## config.mk

```make
export PLATFORM = ihp-sg13g2
export DESIGN_NAME = rom_loader_flat
export DESIGN_NICKNAME = d
export VERILOG_FILES = /design/src/rtl/rom_loader_if.sv /design/src/rtl/rom_loader.sv /design/src/flat_wrapper.sv
export SDC_FILE = /design/constraint.sdc
export NUM_CORES = 1
export LEC_CHECK = 0
export BUFFER_PORTS_ARGS = -buffer_cell sg13g2_buf_2
export CORE_MARGIN = 20
export CORE_UTILIZATION = 56
export DETAILED_ROUTE_END_ITERATION = 10
export PLACE_DENSITY = 0.87
export SYNTH_ARGS = -nofsm -noshare
export SYNTH_HDL_FRONTEND = slang
export SYNTH_SLANG_ARGS = --single-unit
```

## constraint.sdc

```tcl
create_clock -name clk -period 3.3 [get_ports clk]
set_clock_uncertainty 0.15 [all_clocks]
set_input_delay 0.66 -clock clk [delete_from_list [all_inputs] [get_ports clk]]
set_output_delay 0.66 -clock clk [all_outputs]
set_load 0.02 [all_outputs]
```

## src/rtl/rom_loader_if.sv

```systemverilog
// ROM-load bundle. It carries the initiator handshake, the ROM write port and
// the session status signals. The loader uses the slave modport. The initiator
// side (host bridge or test driver) uses the master modport.
interface rom_loader_if #(
  parameter int DATA_WIDTH = 16,
  parameter int ADDR_WIDTH = 15
);
  // Initiator handshake
  logic                  rom_loader_reset;
  logic                  rom_loader_load;
  logic [DATA_WIDTH-1:0] rom_loader_data;
  logic                  rom_loader_load_received;
  logic                  rom_loader_ack;

  // ROM write port
  logic                  mem_we;
  logic [ADDR_WIDTH-1:0] mem_addr;
  logic [DATA_WIDTH-1:0] mem_wdata;
  logic                  mem_ready;

  // Session status
  logic                  loading;
  logic [ADDR_WIDTH:0]   word_count;
  logic                  overflow;

  modport slave (
    input  rom_loader_reset, rom_loader_load, rom_loader_data, mem_ready,
    output rom_loader_load_received, rom_loader_ack,
    output mem_we, mem_addr, mem_wdata,
    output loading, word_count, overflow
  );

  modport master (
    output rom_loader_reset, rom_loader_load, rom_loader_data, mem_ready,
    input  rom_loader_load_received, rom_loader_ack,
    input  mem_we, mem_addr, mem_wdata,
    input  loading, word_count, overflow
  );
endinterface

```

## src/rtl/rom_loader.sv

```systemverilog
// ROM loader. It receives instruction words one at a time over the
// load / load_received / ack handshake and writes them to consecutive ROM
// addresses. The ROM port can stall the write with wait states. The loading
// flag holds the CPU in reset while a load session is in progress. All
// outputs come straight from registers.
module rom_loader #(
  parameter int DATA_WIDTH = 16,
  parameter int ADDR_WIDTH = 15,
  parameter int MAX_WORDS  = 32768
) (
  input  logic         clk,
  input  logic         reset,
  rom_loader_if.slave  bus
);

  localparam logic [0:0] S_IDLE  = 1'b0;
  localparam logic [0:0] S_WRITE = 1'b1;

  localparam logic [ADDR_WIDTH:0] LP_MAX_WORDS = (ADDR_WIDTH+1)'(MAX_WORDS);
  localparam logic [ADDR_WIDTH:0] LP_ONE       = (ADDR_WIDTH+1)'(1);

  logic [0:0]            r_state;
  logic                  r_load_received;
  logic                  r_ack;
  logic                  r_mem_we;
  logic [ADDR_WIDTH-1:0] r_mem_addr;
  logic [DATA_WIDTH-1:0] r_mem_wdata;
  logic                  r_loading;
  logic [ADDR_WIDTH:0]   r_word_count;
  logic                  r_overflow;

  logic                  w_room;
  logic                  w_commit;

  // Words past capacity are still handshaken, but they never reach the ROM.
  assign w_room   = (r_word_count < LP_MAX_WORDS);
  assign w_commit = r_mem_we & bus.mem_ready;

  // Session control, handshake and ROM write sequencing.
  // NOTE: every register here uses <=. All of them update together on the
  // edge, so the IDLE/WRITE decisions see the values from before this edge.
  always_ff @(posedge clk) begin
    if (reset) begin
      r_state         <= S_IDLE;
      r_load_received <= 1'b0;
      r_ack           <= 1'b0;
      r_mem_we        <= 1'b0;
      r_mem_addr      <= '0;
      r_mem_wdata     <= '0;
      r_loading       <= 1'b0;
      r_word_count    <= '0;
      r_overflow      <= 1'b0;
    end else if (bus.rom_loader_reset) begin
      // A new session starts. It wins over load on this edge and aborts any
      // write still in flight.
      r_state         <= S_IDLE;
      r_load_received <= 1'b0;
      r_ack           <= 1'b1;
      r_mem_we        <= 1'b0;
      r_loading       <= 1'b1;
      r_word_count    <= '0;
      r_overflow      <= 1'b0;
    end else begin
      r_load_received <= 1'b0;
      case (r_state)
        S_IDLE: begin
          if (bus.rom_loader_load) begin
            r_mem_wdata     <= bus.rom_loader_data;
            r_mem_addr      <= r_word_count[ADDR_WIDTH-1:0];
            r_load_received <= 1'b1;
            r_ack           <= 1'b0;
            if (w_room) begin
              r_mem_we   <= 1'b1;
            end else begin
              r_overflow <= 1'b1;
            end
            r_state <= S_WRITE;
          end else begin
            // Load is low, so the session ends and the CPU is released.
            r_ack     <= 1'b1;
            r_loading <= 1'b0;
          end
        end
        S_WRITE: begin
          // Data is never sampled here. An initiator that holds load high
          // while it advances data cannot be captured twice.
          if (r_mem_we) begin
            if (w_commit) begin
              r_mem_we     <= 1'b0;
              r_word_count <= r_word_count + LP_ONE;
              r_ack        <= 1'b1;
              r_state      <= S_IDLE;
            end
          end else begin
            // The word was discarded for lack of room. Nothing to commit.
            r_ack   <= 1'b1;
            r_state <= S_IDLE;
          end
        end
        default: r_state <= S_IDLE;
      endcase
    end
  end

  assign bus.rom_loader_load_received = r_load_received;
  assign bus.rom_loader_ack           = r_ack;
  assign bus.mem_we                   = r_mem_we;
  assign bus.mem_addr                 = r_mem_addr;
  assign bus.mem_wdata                = r_mem_wdata;
  assign bus.loading                  = r_loading;
  assign bus.word_count               = r_word_count;
  assign bus.overflow                 = r_overflow;

endmodule

```

## src/flat_wrapper.sv

```systemverilog
// flat-port wrapper written by rule: the top's interface ports become plain ports
module rom_loader_flat 
#(
  parameter int DATA_WIDTH = 16,
  parameter int ADDR_WIDTH = 15,
  parameter int MAX_WORDS  = 32768
)
  (clk, reset, bus_rom_loader_reset, bus_rom_loader_load, bus_rom_loader_data, bus_mem_ready, bus_rom_loader_load_received, bus_rom_loader_ack, bus_mem_we, bus_mem_addr, bus_mem_wdata, bus_loading, bus_word_count, bus_overflow);
  rom_loader_if #(.DATA_WIDTH(DATA_WIDTH), .ADDR_WIDTH(ADDR_WIDTH)) bus_i ();
  input  logic clk;
  input  logic reset;
  input wire logic [$bits(bus_i.rom_loader_reset)-1:0] bus_rom_loader_reset;
  input wire logic [$bits(bus_i.rom_loader_load)-1:0] bus_rom_loader_load;
  input wire logic [$bits(bus_i.rom_loader_data)-1:0] bus_rom_loader_data;
  input wire logic [$bits(bus_i.mem_ready)-1:0] bus_mem_ready;
  output wire logic [$bits(bus_i.rom_loader_load_received)-1:0] bus_rom_loader_load_received;
  output wire logic [$bits(bus_i.rom_loader_ack)-1:0] bus_rom_loader_ack;
  output wire logic [$bits(bus_i.mem_we)-1:0] bus_mem_we;
  output wire logic [$bits(bus_i.mem_addr)-1:0] bus_mem_addr;
  output wire logic [$bits(bus_i.mem_wdata)-1:0] bus_mem_wdata;
  output wire logic [$bits(bus_i.loading)-1:0] bus_loading;
  output wire logic [$bits(bus_i.word_count)-1:0] bus_word_count;
  output wire logic [$bits(bus_i.overflow)-1:0] bus_overflow;
  assign bus_i.rom_loader_reset = bus_rom_loader_reset;
  assign bus_i.rom_loader_load = bus_rom_loader_load;
  assign bus_i.rom_loader_data = bus_rom_loader_data;
  assign bus_i.mem_ready = bus_mem_ready;
  assign bus_rom_loader_load_received = bus_i.rom_loader_load_received;
  assign bus_rom_loader_ack = bus_i.rom_loader_ack;
  assign bus_mem_we = bus_i.mem_we;
  assign bus_mem_addr = bus_i.mem_addr;
  assign bus_mem_wdata = bus_i.mem_wdata;
  assign bus_loading = bus_i.loading;
  assign bus_word_count = bus_i.word_count;
  assign bus_overflow = bus_i.overflow;
  rom_loader #(.DATA_WIDTH(DATA_WIDTH), .ADDR_WIDTH(ADDR_WIDTH), .MAX_WORDS(MAX_WORDS)) u_core (.clk(clk), .reset(reset), .bus(bus_i));
endmodule
```

==> results by stage, run 1 <==
Critical path:
- The worst setup path is launched from a primary input.
- The kind of cell adding the most delay to the critical path is simple AND/OR/NAND/NOR gates.
- The type of element capturing the critical path is a flip-flop.
- The critical path goes through buf_2 -> nand4_1 -> nor4_2 -> nand3_1 -> mux2_1.
- The setup path with the least slack is of type in -> reg.
- The worst register-to-register path ends at u_core.bus.word_count[15].
- The number of cells traversed by the worst register-to-register path is 4.
- For the worst setup path, the data arrival time is 1.62 ns.
- Setup slack on the worst reg-to-reg path comes out at about 1.8 ns.
- The worst register-to-register path begins at u_core.bus.word_count[2].
- The slowest stage of the critical path belongs to the cell nor4_2.
- The critical path starts at bus_mem_ready.
- The number of gates on the worst path with buffers counted is 5.
- For the worst setup path, the data required time is 3.27 ns.
- Together, buffers and inverters on the worst path number 1.
- The worst setup path endpoint is u_core.bus.word_count[15].
- The maximum fanout along the worst path is 6.
- The largest incremental delay on the critical path is about 0.33 ns.

Job:
- The number of max-capacitance violations reported is 0.

STA:
- The final worst setup slack is 1.65 ns.
- The number of max-slew violations in the final report is 0.
- The maximum clock frequency is about 610 MHz.
- At the pin with the least slew margin, the transition time is approximately 0.30 ns.
- The relative slew slack is 88.0%.
- The number of max-fanout violations in the final report came to 0.
- In the finished design, the share of the clock period the worst path needs comes to 50.0%.
- The total negative setup slack is 0 ns.
- The worst path needs between 1.5 and 2 ns of the cycle, external delays included.
- The number of hold violations in the final report was 0.
- Setup repair after global routing left no endpoint under its margin.
- Setup violations remaining at the end of the flow were counted as 0.
- Hold is met by 0.152 ns.

Clock network:
- The total clock sinks is between 50 and 60.
- For the worst-skew pair, the clock arrives at the later sink with an insertion delay of roughly 0.23 ns.
- The maximum clock insertion buffer count is 2.
- The count of buffers added by post-CTS timing repair for setup is 0.
- The number of H-tree branching levels is 3.
- Post-CTS repair changed the size of 0 cells.
- The CTS tree is built.
- In this run, CTS created clock tree buffers numbering 9.
- Hold repair after CTS inserted 0 buffers.
- The tree is rooted in a buf_4.
- After clock tree synthesis, the clock-pin slew on the worst setup and hold paths is roughly 0.050 ns.

Yosys:
- The largest family of logic cells by synthesized area is simple AND/OR/NAND/NOR gates.
- The synthesized netlist devotes around 9.8% of its cell area to compound gates.
- The area fraction in and, or, nand and nor cells after synthesis is around 22%.
- The post-synthesis cell area is approximately 0.0042 mm².
- The count of different cell masters after synthesis is 22.
- The share of the yosys chip area belonging to registers is 61.3%.
- For this run, the number of Yosys warnings is 1.
- In the synthesized netlist, the number of instances is ~240.
- The synthesized area per cell is approximately 18 µm².
- The portion of synthesized area spent on multiplexers is 0.428%.
- The share of the synthesized netlist area taken by xor and xnor gates is under 10%.
- The post-synthesis sequential element count is 53.

Power and ir drop:
- Dividing total power by cell area gives a power density of about 220 mW/mm².
- The net switching power of the design is 0.176 mW.
- Net switching is 14.9% of the power.
- The combinational fraction of design power is under 10%.
- Per report_power, the sequential group accounts for between 70 and 80% of the total.
- The internal cell power is approximately 1.0 mW.
- The part of the total power dissipated in the clock network is around a fifth.
- The analysis attributes to cell leakage a power of 132 nW.
- Across the VDD grid, the largest voltage drop is a little under 0.005 V.

Die:
- From left edge to right edge, the die measures roughly 130 µm.
- The core region is 0.00719 mm².
- The flow inserted 0 tap cells.
- The top-level port count is 73.
- The die covers 0.0161 mm².
- The overall die height is roughly 130 µm.
- Row generation in the floorplan step produced 22 rows.
- The initial cell density of the core is about 60%.

Routing:
- The ratio of routed vias to standard cells is ~5.
- After detailed routing, the number of remaining DRC violations is 0.
- The number of DRC markers after the initial detailed-route iteration is a little over 90.
- In this run the remaining antenna-violating nets after routing total 0.
- The first TritonRoute pass finished after 4 iterations.
- Detailed routing inserted a total of approximately 1900 vias.
- Dividing the detail-routed wire length by the instance count gives ~21 µm.
- The total wire length is ~8100 µm.

Final layout:
- The count of antenna diodes in the layout is 0.
- The library cell used most frequently in the layout, excluding fill and tap cells, is buf_2.
- The relative area change from synthesis to final layout is 28.1%.
- For this run, the post-layout net count is ~400.
- The utilization after layout is about three quarters.
- Leaving out fill and tap cells, the most frequent cells in the layout are buf_2, nand2_1, dfrbpq_1, tiehi, a21oi_1.
- The proportion of layout cells with a drive suffix above 1 is 21.6%.

GRT:
- The Metal2 layer usage reported by global route is between 10% and 20%.
- The Metal4 layer usage reported by global route is 0%.
- The first global-routing pass estimated 12800 µm of wire.
- Entering global routing, the biggest net connects 9 pins.
- Global routing consumed, on the Metal3 layer, a little over a tenth of the routing resources.
- The most used routing layer in global routing is Metal2.
- The initial antenna violation count is 0.
- The total routing usage reported by global routing is around 7.2%.
- The number of global-route vias before repair is ~2000.
- The remaining global-route overflow is 0.

Placement:
- At the placement stage, the worst setup path has a slack of 1.41 ns.
- After legalization and detailed placement, the total HPWL measured roughly 6700 µm.
- Routability-driven placement finished with a final weighted congestion of 0.500.
- The number of port buffers is 72.

Run status:
- The flow ran to the end, and the final reports show no timing, DRC or antenna violations.

Hold path:
- In this run the worst hold path is classified as reg -> reg.
[metrics by stage]
| stage | total power [mW] | area [µm²] | std cells |
|---|---|---|---|
| after CTS | 1.18 | 5430 | 379 |
| after global routing | 1.21 | 5430 | 379 |
| after floorplan | 0.927 | 4610 | 293 |
| after global placement | 0.950 | 5280 | 367 |
| after detailed placement | 0.952 | 5280 | 367 |
| final | 1.18 | 5430 | 379 |
[logic make-up after synthesis]
family                 count (synthesis)
flip-flops                            53
buffers and inverters                 16
multiplexers                           1
AO/OA/AOI/OAI                         45
AND/OR/NAND/NOR                      114
XOR/XNOR                              11
other                                  1
[cell usage after synthesis]
master | n | area (µm²)
or3_1 | 2 | 25.4
tiehi | 1 | 7.26
and4_1 | 2 | 29.0
inv_1 | 2 | 10.9
nand2_1 | 67 | 486
nor4_1 | 2 | 21.8
a21o_1 | 2 | 25.4
and2_1 | 3 | 27.2
o21ai_1 | 4 | 36.3
nor4_2 | 1 | 21.8
nand4_1 | 5 | 54.4
or2_1 | 1 | 9.07
xor2_1 | 6 | 87.1
nor2_1 | 19 | 138
nand2b_1 | 3 | 27.2
a21oi_1 | 39 | 354
xnor2_1 | 5 | 72.6
nand3b_1 | 1 | 12.7
buf_1 | 14 | 102
nand3_1 | 8 | 72.6
dfrbpq_1 | 53 | 2600
mux2_1 | 1 | 18.1
[per-layer routing]
metal   routed length [µm]  up-vias  share of wire, %
Metal4                 131        0               1.6
Metal5                   0        -                 0
Metal1                   -     1064                 -
Metal2                4580      827                56
Metal3                3400       26                42
[power by group through the flow]
stage          Combinational [mW]  Sequential [mW]  Clock, mW
6_report                   0.0567            0.883      0.238
5_1_grt                    0.0638            0.883      0.261
4_1_cts                    0.0566            0.883      0.241
3_5_place_dp               0.0564            0.896          0
3_3_place_gp               0.0550            0.895          0
2_1_floorplan              0.0257            0.901          0
[flip-flops by register name, indices dropped and copies added, names as in the netlist]
name	flops
u_core.bus.loading	1
u_core.bus.mem_addr	15
u_core.bus.mem_wdata	16
u_core.bus.mem_we	1
u_core.bus.overflow	1
u_core.bus.rom_loader_ack	1
u_core.bus.rom_loader_load_received	1
u_core.bus.word_count	16
u_core.r_state	1
[layout make-up]
class / count / area (µm²)
Multi-Input combinational cell: 171 / 1520
Fill cell: 346 / 1760
Timing Repair Buffer: 88 / 769
Sequential cell: 53 / 2600
Clock inverter: 3 / 16.3
Tie cell: 53 / 385
Inverter: 2 / 10.9
Clock buffer: 9 / 131
[worst min-delay path, cell delays in order (launching register included)]
cell      delay (ns)
dfrbpq_1        0.18
nand2_1         0.04
a21oi_1         0.05
[worst min path at each step]
stage,startpoint,to,slack [ns],cells after the start
after floorplan,u_core.bus.mem_addr[0],u_core.bus.mem_addr[0],0.19,2
after global placement,u_core.bus.mem_addr[11],u_core.bus.mem_addr[11],0.14,2
after detailed placement,u_core.bus.mem_wdata[12],u_core.bus.mem_wdata[12],0.14,2
after CTS,u_core.bus.mem_wdata[9],u_core.bus.mem_wdata[9],0.15,2
after global routing,u_core.bus.mem_wdata[9],u_core.bus.mem_wdata[9],0.16,2
final,u_core.bus.mem_addr[11],u_core.bus.mem_addr[11],0.15,2
No activity file was read; power rests on OpenSTA's default activity.
==> run 2, diff against run 1 <==
CORE_ASPECT_RATIO = 0.5   (was not set)
CORE_UTILIZATION = 52   (was 56)
PLACE_DENSITY = 0.81   (was 0.87)
clock period = 1.7 ns   (was 3.3 ns; I/O delays follow)
==> run 2 against run 1 <==
Net effect:
- critical path depth fell by 1
- sequential power rose by 94%
- register-to-register slack got worse by 1.6 ns
- critical endpoint unchanged
- largest cell class unchanged
- largest power group unchanged
==> results by stage, run 2 (synthesis results as in run 1) <==
Die:
- The region available for standard cell placement spans about 0.0077 mm².
- The number of core rows is 16.
- The die area is approximately 0.017 mm².
- During I/O placement, the number of pins put on the boundary was 73.
- The die is 168 µm wide.
- The total number of tap cells is 0.
- The floorplan step set the die height to 104 µm.
- The initial cell density of the core is between 50% and 60%.

STA:
- The number of hold violations in the final report is 0.
- Adding up every negative setup slack in the final design gives 0 ns.
- The transition time at the pin with the least slew margin is 0.326 ns.
- The number of setup violations in the final report is 0.
- Setup repair after global routing left no endpoint under its margin.
- The number of max-fanout violations in the final report is 0.
- The worst pin sits at a relative slew slack of ~87%.
- The worst hold-check slack is between 0.1 and 0.15 ns.
- The worst path meets setup with about 0.22 ns of slack.
- The post-layout minimum cycle time is 1.48 ns.
- The number of max-slew violations in the final report is 0.
- The part of the cycle the worst path needs is between 80 and 90%.
- Based on the critical path, the design can be clocked at up to 675 MHz.

Power and ir drop:
- The net switching power of the design is about 0.34 mW.
- The share of total power dissipated in combinational logic is 4.9%.
- The proportion of power drawn by flip-flops and latches is between 70% and 80%.
- The clock network is responsible for about a fifth of the overall power.
- The reported leakage power is around 160 nW.
- The switching fraction of total power is 14.9%.
- The internal cell power is roughly 2 mW.
- The worst-case vdd ir drop is ~0.0089 V.
- Power spread over the standard cell area amounts to roughly 420 mW/mm².

Clock network:
- The later pin in the worst-skew pair is clocked with a latency of roughly 0.23 ns.
- The count of buffers added by post-CTS timing repair for setup is 0.
- The number of H-tree branching levels is 3.
- The maximum clock insertion buffer count is 2.
- The clock-pin slew on the worst setup and hold paths is 0.05 ns.
- After clock tree synthesis, the flow added hold-fix buffers numbering 0.
- TritonCTS built the clock tree.
- The clock root buffer is buf_4.
- The total clock sinks is 53.
- The total CTS buffers is 9.
- The number of gates resized after CTS was 0.

Final layout:
- The non-filler instance count after layout is between 300 and 400.
- 0 antenna diodes ended up in the layout.
- Of the cells placed in the final design, the portion with a size suffix greater than 1 is ~22%.
- The library cell used most frequently in the layout, excluding fill and tap cells, is buf_2.
- The number of nets in the layout is between 400 and 500.
- After filler insertion, the fill cell instance count of the layout stands at approximately 380.
- Relative to the synthesized area, the layout overhead comes to 28.7%.
- In the layout the commonest cells are buf_2, nand2_1, dfrbpq_1, tiehi, a21oi_1.

GRT:
- The first global-routing pass estimated between 10000 and 15000 µm of wire.
- The initial antenna violation count came to 0.
- Entering global routing, the biggest net connects 9 pins.
- The remaining global-route overflow is 0.
- The number of global-route vias before repair came to approximately 2000.
- The total routing usage reported by global routing is 6.85%.

Critical path:
- For the worst setup path, the data required time is about 1.7 ns.
- The beginning of the critical path is u_core.bus.word_count[3].
- Along the worst path, the maximum fanout reaches 6.
- The critical path is of the reg -> reg type.
- STA classifies the critical path startpoint as a flip-flop.
- The number of cells on the worst reg-to-reg path is 4.
- STA classifies the critical path endpoint as a flip-flop.
- The data arrival time of the worst path is between 1 and 1.5 ns.
- The worst register-to-register path ends at u_core.bus.word_count[15].
- The startpoint identified for the worst register-to-register timing path is u_core.bus.word_count[3].
- Across all register-to-register paths, the minimum setup slack is 0.22 ns.

Placement:
- The estimated wirelength of the detail-placed design is approximately 6900 µm.
- At the end of routability-driven placement, the weighted congestion stood at about 0.53.
- Input and output buffers added on the ports amount to between 70 and 80.
- After detailed placement, the design holds a cell count of between 300 and 400.
- At the placement stage, the worst setup path has a slack of roughly 0.11 ns.

Routing:
- The routed design has ~8500 µm of wire.
- The ratio of routed vias to standard cells is ~5.
- In the routed design, unresolved DRC markers number 0.
- The residual antenna-violating net count after detailed routing is 0.
- Before antenna repair, the detailed router went through 4 iterations.
- For this block, the initial DRC count from the detailed router was roughly 120.
- The routed length per placed instance is 22.2 µm.
- The routed layout has between 1500 and 2000 vias.

Job:
- The number of max-capacitance violations reported is 0.

Hold path:
- The path with the worst hold slack has its endpoint at u_core.bus.mem_wdata[2].
- The worst hold path belongs to the class in -> reg.
- Along the worst hold path, the cell count comes to 3.
- The hold path startpoint is bus_rom_loader_data[2].

Run status:
- The flow ran to the end, and the final reports show no timing, DRC or antenna violations.
==> run 2: cell type report <==
cell class / count / area [µm²] / share of cell area, %
inverters: 2 / 10.9 / 0.200
tie cells: 53 / 385 / 7.06
multi-input cells: 171 / 1520 / 27.9
flip-flops and latches: 53 / 2600 / 47.6
repair buffers: 91 / 793 / 14.5
clock inverters: 3 / 16.3 / 0.300
clock buffers: 9 / 131 / 2.40
==> run 2: critical path: stages, from the launching register on <==
cell and delay (ns):
dfrbpq_1 0.26, nand4_1 0.29, nor4_2 0.35, nand3_1 0.17, mux2_1 0.16
==> run 2: through the flow <==
step	total power, mW	utilization (%)	area, µm²
after floorplan	1.80	-	4610
final	2.29	70.8	5450
after global placement	1.84	68.9	5300
after global routing	2.36	70.8	5450
after detailed placement	1.85	68.9	5300
after CTS	2.30	70.8	5450
==> run 2: power groups by stage <==
| stage | registers, mW | logic [mW] | clock network [mW] |
|---|---|---|---|
| 6_report | 1.71 | 0.113 | 0.459 |
| 5_1_grt | 1.71 | 0.127 | 0.517 |
| 4_1_cts | 1.71 | 0.112 | 0.478 |
| 3_5_place_dp | 1.74 | 0.111 | 0 |
| 3_3_place_gp | 1.74 | 0.107 | 0 |
| 2_1_floorplan | 1.75 | 0.0500 | 0 |
==> run 2: per-layer routing <==
metal / track usage (%) / routed length (µm)
Metal2: 19.4 / 5010
Metal3: 9.22 / 3310
Metal5: 0 / 0
Metal4: 0.214 / 186
==> run 2: worst max path at each step <==
stage	slack [ns]	endpoint	cells after the start
floorplan	0.34	u_core.bus.word_count[15]	4
global placement	0.20	u_core.bus.word_count[15]	5
detailed placement	0.11	u_core.bus.word_count[15]	5
CTS	0.23	u_core.bus.word_count[15]	4
global route	0.15	u_core.bus.word_count[15]	4
finish	0.22	u_core.bus.word_count[15]	4
==> run 3, diff against run 2 <==
==> constraint.sdc (replaced) <==
create_clock -name clk -period 1.7 [get_ports clk]
set_clock_uncertainty 0.15 [all_clocks]
set_input_delay 0.255 -clock clk [delete_from_list [all_inputs] [get_ports clk]]
set_output_delay 0.255 -clock clk [all_outputs]
set_load 0.02 [all_outputs]
==> run 3 against run 2 <==
Net effect:
- fmax rose by 1.7%
- power barely moved
- sequential power barely moved
- hold slack got worse by 0.098 ns
- clock-buffer cell count did not move
- via count fell by 0.56%
- routed wire length fell by 0.45%
- clock power barely moved
- combinational power barely moved
- register-to-register slack improved by 0.03 ns
- critical path depth did not move
- global-route usage barely moved
- largest cell class unchanged
==> results by stage, run 3 (synthesis results as in run 1) <==
Critical path:
- The number of cells traversed by the worst register-to-register path is 4.
- The cell with the biggest individual delay on the critical path is nor4_2.
- Together, buffers and inverters on the worst path number 0.
- Along the worst path, the maximum fanout reaches 7.
- The kind of cell adding the most delay to the critical path is simple AND/OR/NAND/NOR gates.
- The kind of start point of the critical path is a flip-flop.
- The worst register-to-register path begins at u_core.bus.word_count[2].
- At the worst endpoint, the required time is about 1.7 ns.
- The worst register-to-register path ends at u_core.bus.word_count[15].
- The worst-case register-to-register setup slack is around 0.24 ns.
- Traced cell by cell, the critical path runs through nand4_1 -> nor4_2 -> nand3_1 -> mux2_1.
- The data arrival time of the worst path is 1.42 ns.
- The number of gates on the worst path with buffers counted is 4.
- The type of element capturing the critical path is a flip-flop.
- The setup path with the least slack is of type reg -> reg.
- On the worst path, the slowest cell contributes a delay of 0.30 ns.

Die:
- Measured along the x axis, the die boundary spans 168 µm.
- The die area is between 0.015 and 0.02 mm².
- For this configuration, the core starts out at a cell density of between 50% and 60%.
- The total core area is about 0.0077 mm².
- The overall die height is between 100 and 150 µm.
- The initialized floorplan defines 16 standard-cell rows.
- The top-level port count is 73.
- The total number of tap cells is 0.

Power and ir drop:
- The worst-case IR drop observed on VDD is approximately 0.0064 V.
- The internal power of the cells totals around 1.9 mW.
- The proportion of power drawn by flip-flops and latches is between 70% and 80%.
- Of the total power, combinational logic draws between 4 and 5%.
- The power density over the cells is between 400 and 500 mW/mm².
- In this run the power spent charging and discharging nets is 0.341 mW.
- Per report_power, the clock group accounts for between 20% and 30% of the total.
- In this run switching power makes up 14.9% of total power.
- The reported leakage power is between 150 and 200 nW.

STA:
- The number of max-fanout violations in the final report came to 0.
- Counting I/O delays and the setup requirement, the final critical path takes ~1.5 ns.
- Setup repair after global routing left no endpoint under its margin.
- The number of hold violations in the final report came to 0.
- The maximum clock frequency is roughly 690 MHz.
- The worst hold-check slack is between 0.02 and 0.025 ns.
- The transition time at the pin with the least slew margin is approximately 0.28 ns.
- Setup violations remaining at the end of the flow were counted as 0.
- The relative slew slack is 88.9%.
- The number of max-slew violations in the final report is 0.
- In the final timing run, aggregate negative setup slack is 0 ns.
- In the finished design, the share of the clock period the worst path needs comes to 85.6%.

Clock network:
- The clock root buffer is buf_4.
- Once the clock tree was built, the setup fixing pass inserted 0 buffers.
- TritonCTS built the clock tree.
- The number of H-tree branching levels is 3.
- The maximum clock insertion buffer count is 2.
- The number of gates given a new drive strength after cts is 0.
- The number of hold-repair buffers added at the cts stage is 0.
- The clock net in this run drives a total of 53 sinks.
- The insertion delay to the later sink of the worst-skew pair is roughly 0.23 ns.
- The total CTS buffers is 9.
- The clock-pin slew on the worst setup and hold paths is ~0.05 ns.

Routing:
- The ratio of routed vias to standard cells is ~5.1.
- The first detailed-routing pass took 4 iterations.
- Summing over every cut layer, the via total after detailed routing is a little under 2000.
- The residual antenna-violating net count after detailed routing is 0.
- Detailed routing placed a total of between 70 and 80 µm of wire on Metal4.
- For this run, design rule violations remaining after detail routing come to 0.
- The routed length per placed instance is ~22 µm.
- The number of DRC markers after the initial detailed-route iteration is 75.
- The wire length on Metal2 is approximately 5000 µm.
- For this block, the routed nets add up to roughly 8500 µm of wire.
- Wire segments on Metal3 add up to between 3000 and 4000 µm in the final route.

Run status:
- The run finished with clean final reports.

GRT:
- Global routing consumed, over all layers together, between 6 and 7% of the routing resources.
- The initial antenna violation count came to 0.
- The first global-routing pass estimated ~14000 µm of wire.
- The number of global-route vias before repair is about 2100.
- The maximum number of pins on one net before global-route repair is 9.
- The remaining global-route overflow is 0.

Hold path:
- The endpoint with the worst hold slack is u_core.bus.mem_addr[2].
- The hold path startpoint is reset.
- The path type of the worst min-delay path is in -> reg.
- The worst hold path passes through 2 cells.

Placement:
- The number of port buffers is around 70.
- After legalization and detailed placement, the total HPWL measured roughly 7000 µm.
- The congestion estimate from routability-driven global placement came to between 0.5 and 0.6.

Job:
- The tool flagged a number of max-cap violations equal to 0.

Final layout:
- The most common cell after layout, fill and taps aside is buf_2.
- Leaving out fill and tap cells, the most frequent cells in the layout are buf_2, nand2_1, dfrbpq_1, tiehi, a21oi_1.
- Compared with the post-synthesis result, the final layout area differs by 28.7%.
- The repair_antennas step left the layout with diodes totalling 0.
- In the final design database the tool counted roughly 400 nets.
- The proportion of layout cells with a drive suffix above 1 is a little over a fifth.
- The number of filler cells placed in the layout is roughly 370.
[run 3: cell count changes in the layout (fill, tap and decap cells not counted)]
cell,change
buf_1,-1
buf_2,+1
[run 3: per-stage QoR]
stage	utilization [%]	worst slack (ns)	cells	total power [mW]	cell area (µm²)
finish	70.9	0.244	382	2.29	5450
global route	70.9	0.162	382	2.36	5450
CTS	70.9	0.263	382	2.30	5450
detailed placement	69.0	0.244	370	1.85	5310
global placement	69.0	0.289	370	1.85	5310
floorplan	-	0.373	293	1.80	4610
[run 3: routing by layer]
layer	part of all wire [%]	up-vias	track usage, %
Metal4	0.93	0	0
Metal1	-	1067	-
Metal5	0	-	0
Metal3	40	22	9.62
Metal2	59	864	18.9
[run 3: how the worst max path moves through the flow]
stage | startpoint | to | slack (ns)
global placement | bus_mem_ready | u_core.bus.word_count[15] | 0.29
detailed placement | bus_mem_ready | u_core.bus.word_count[15] | 0.24
global route | u_core.bus.word_count[2] | u_core.bus.word_count[15] | 0.16
CTS | u_core.bus.word_count[2] | u_core.bus.word_count[15] | 0.26
finish | u_core.bus.word_count[2] | u_core.bus.word_count[15] | 0.24
floorplan | u_core.bus.word_count[1] | u_core.bus.word_count[15] | 0.37
[run 3: cell type report]
class	instances	area (µm²)	area share [%]
clock buffer	9	131	2.40
sequential	53	2600	47.6
timing repair buffer	91	795	14.6
inverter	2	10.9	0.200
tie	53	385	7.05
clock inverter	3	16.3	0.300
multi-input combinational	171	1520	27.9
[run 3: power groups by stage]
stage,logic (mW),clock network [mW],registers (mW)
after CTS,0.112,0.475,1.71
after global routing,0.127,0.516,1.71
after floorplan,0.0500,0,1.75
final,0.113,0.459,1.71
after detailed placement,0.111,0,1.74
after global placement,0.108,0,1.74
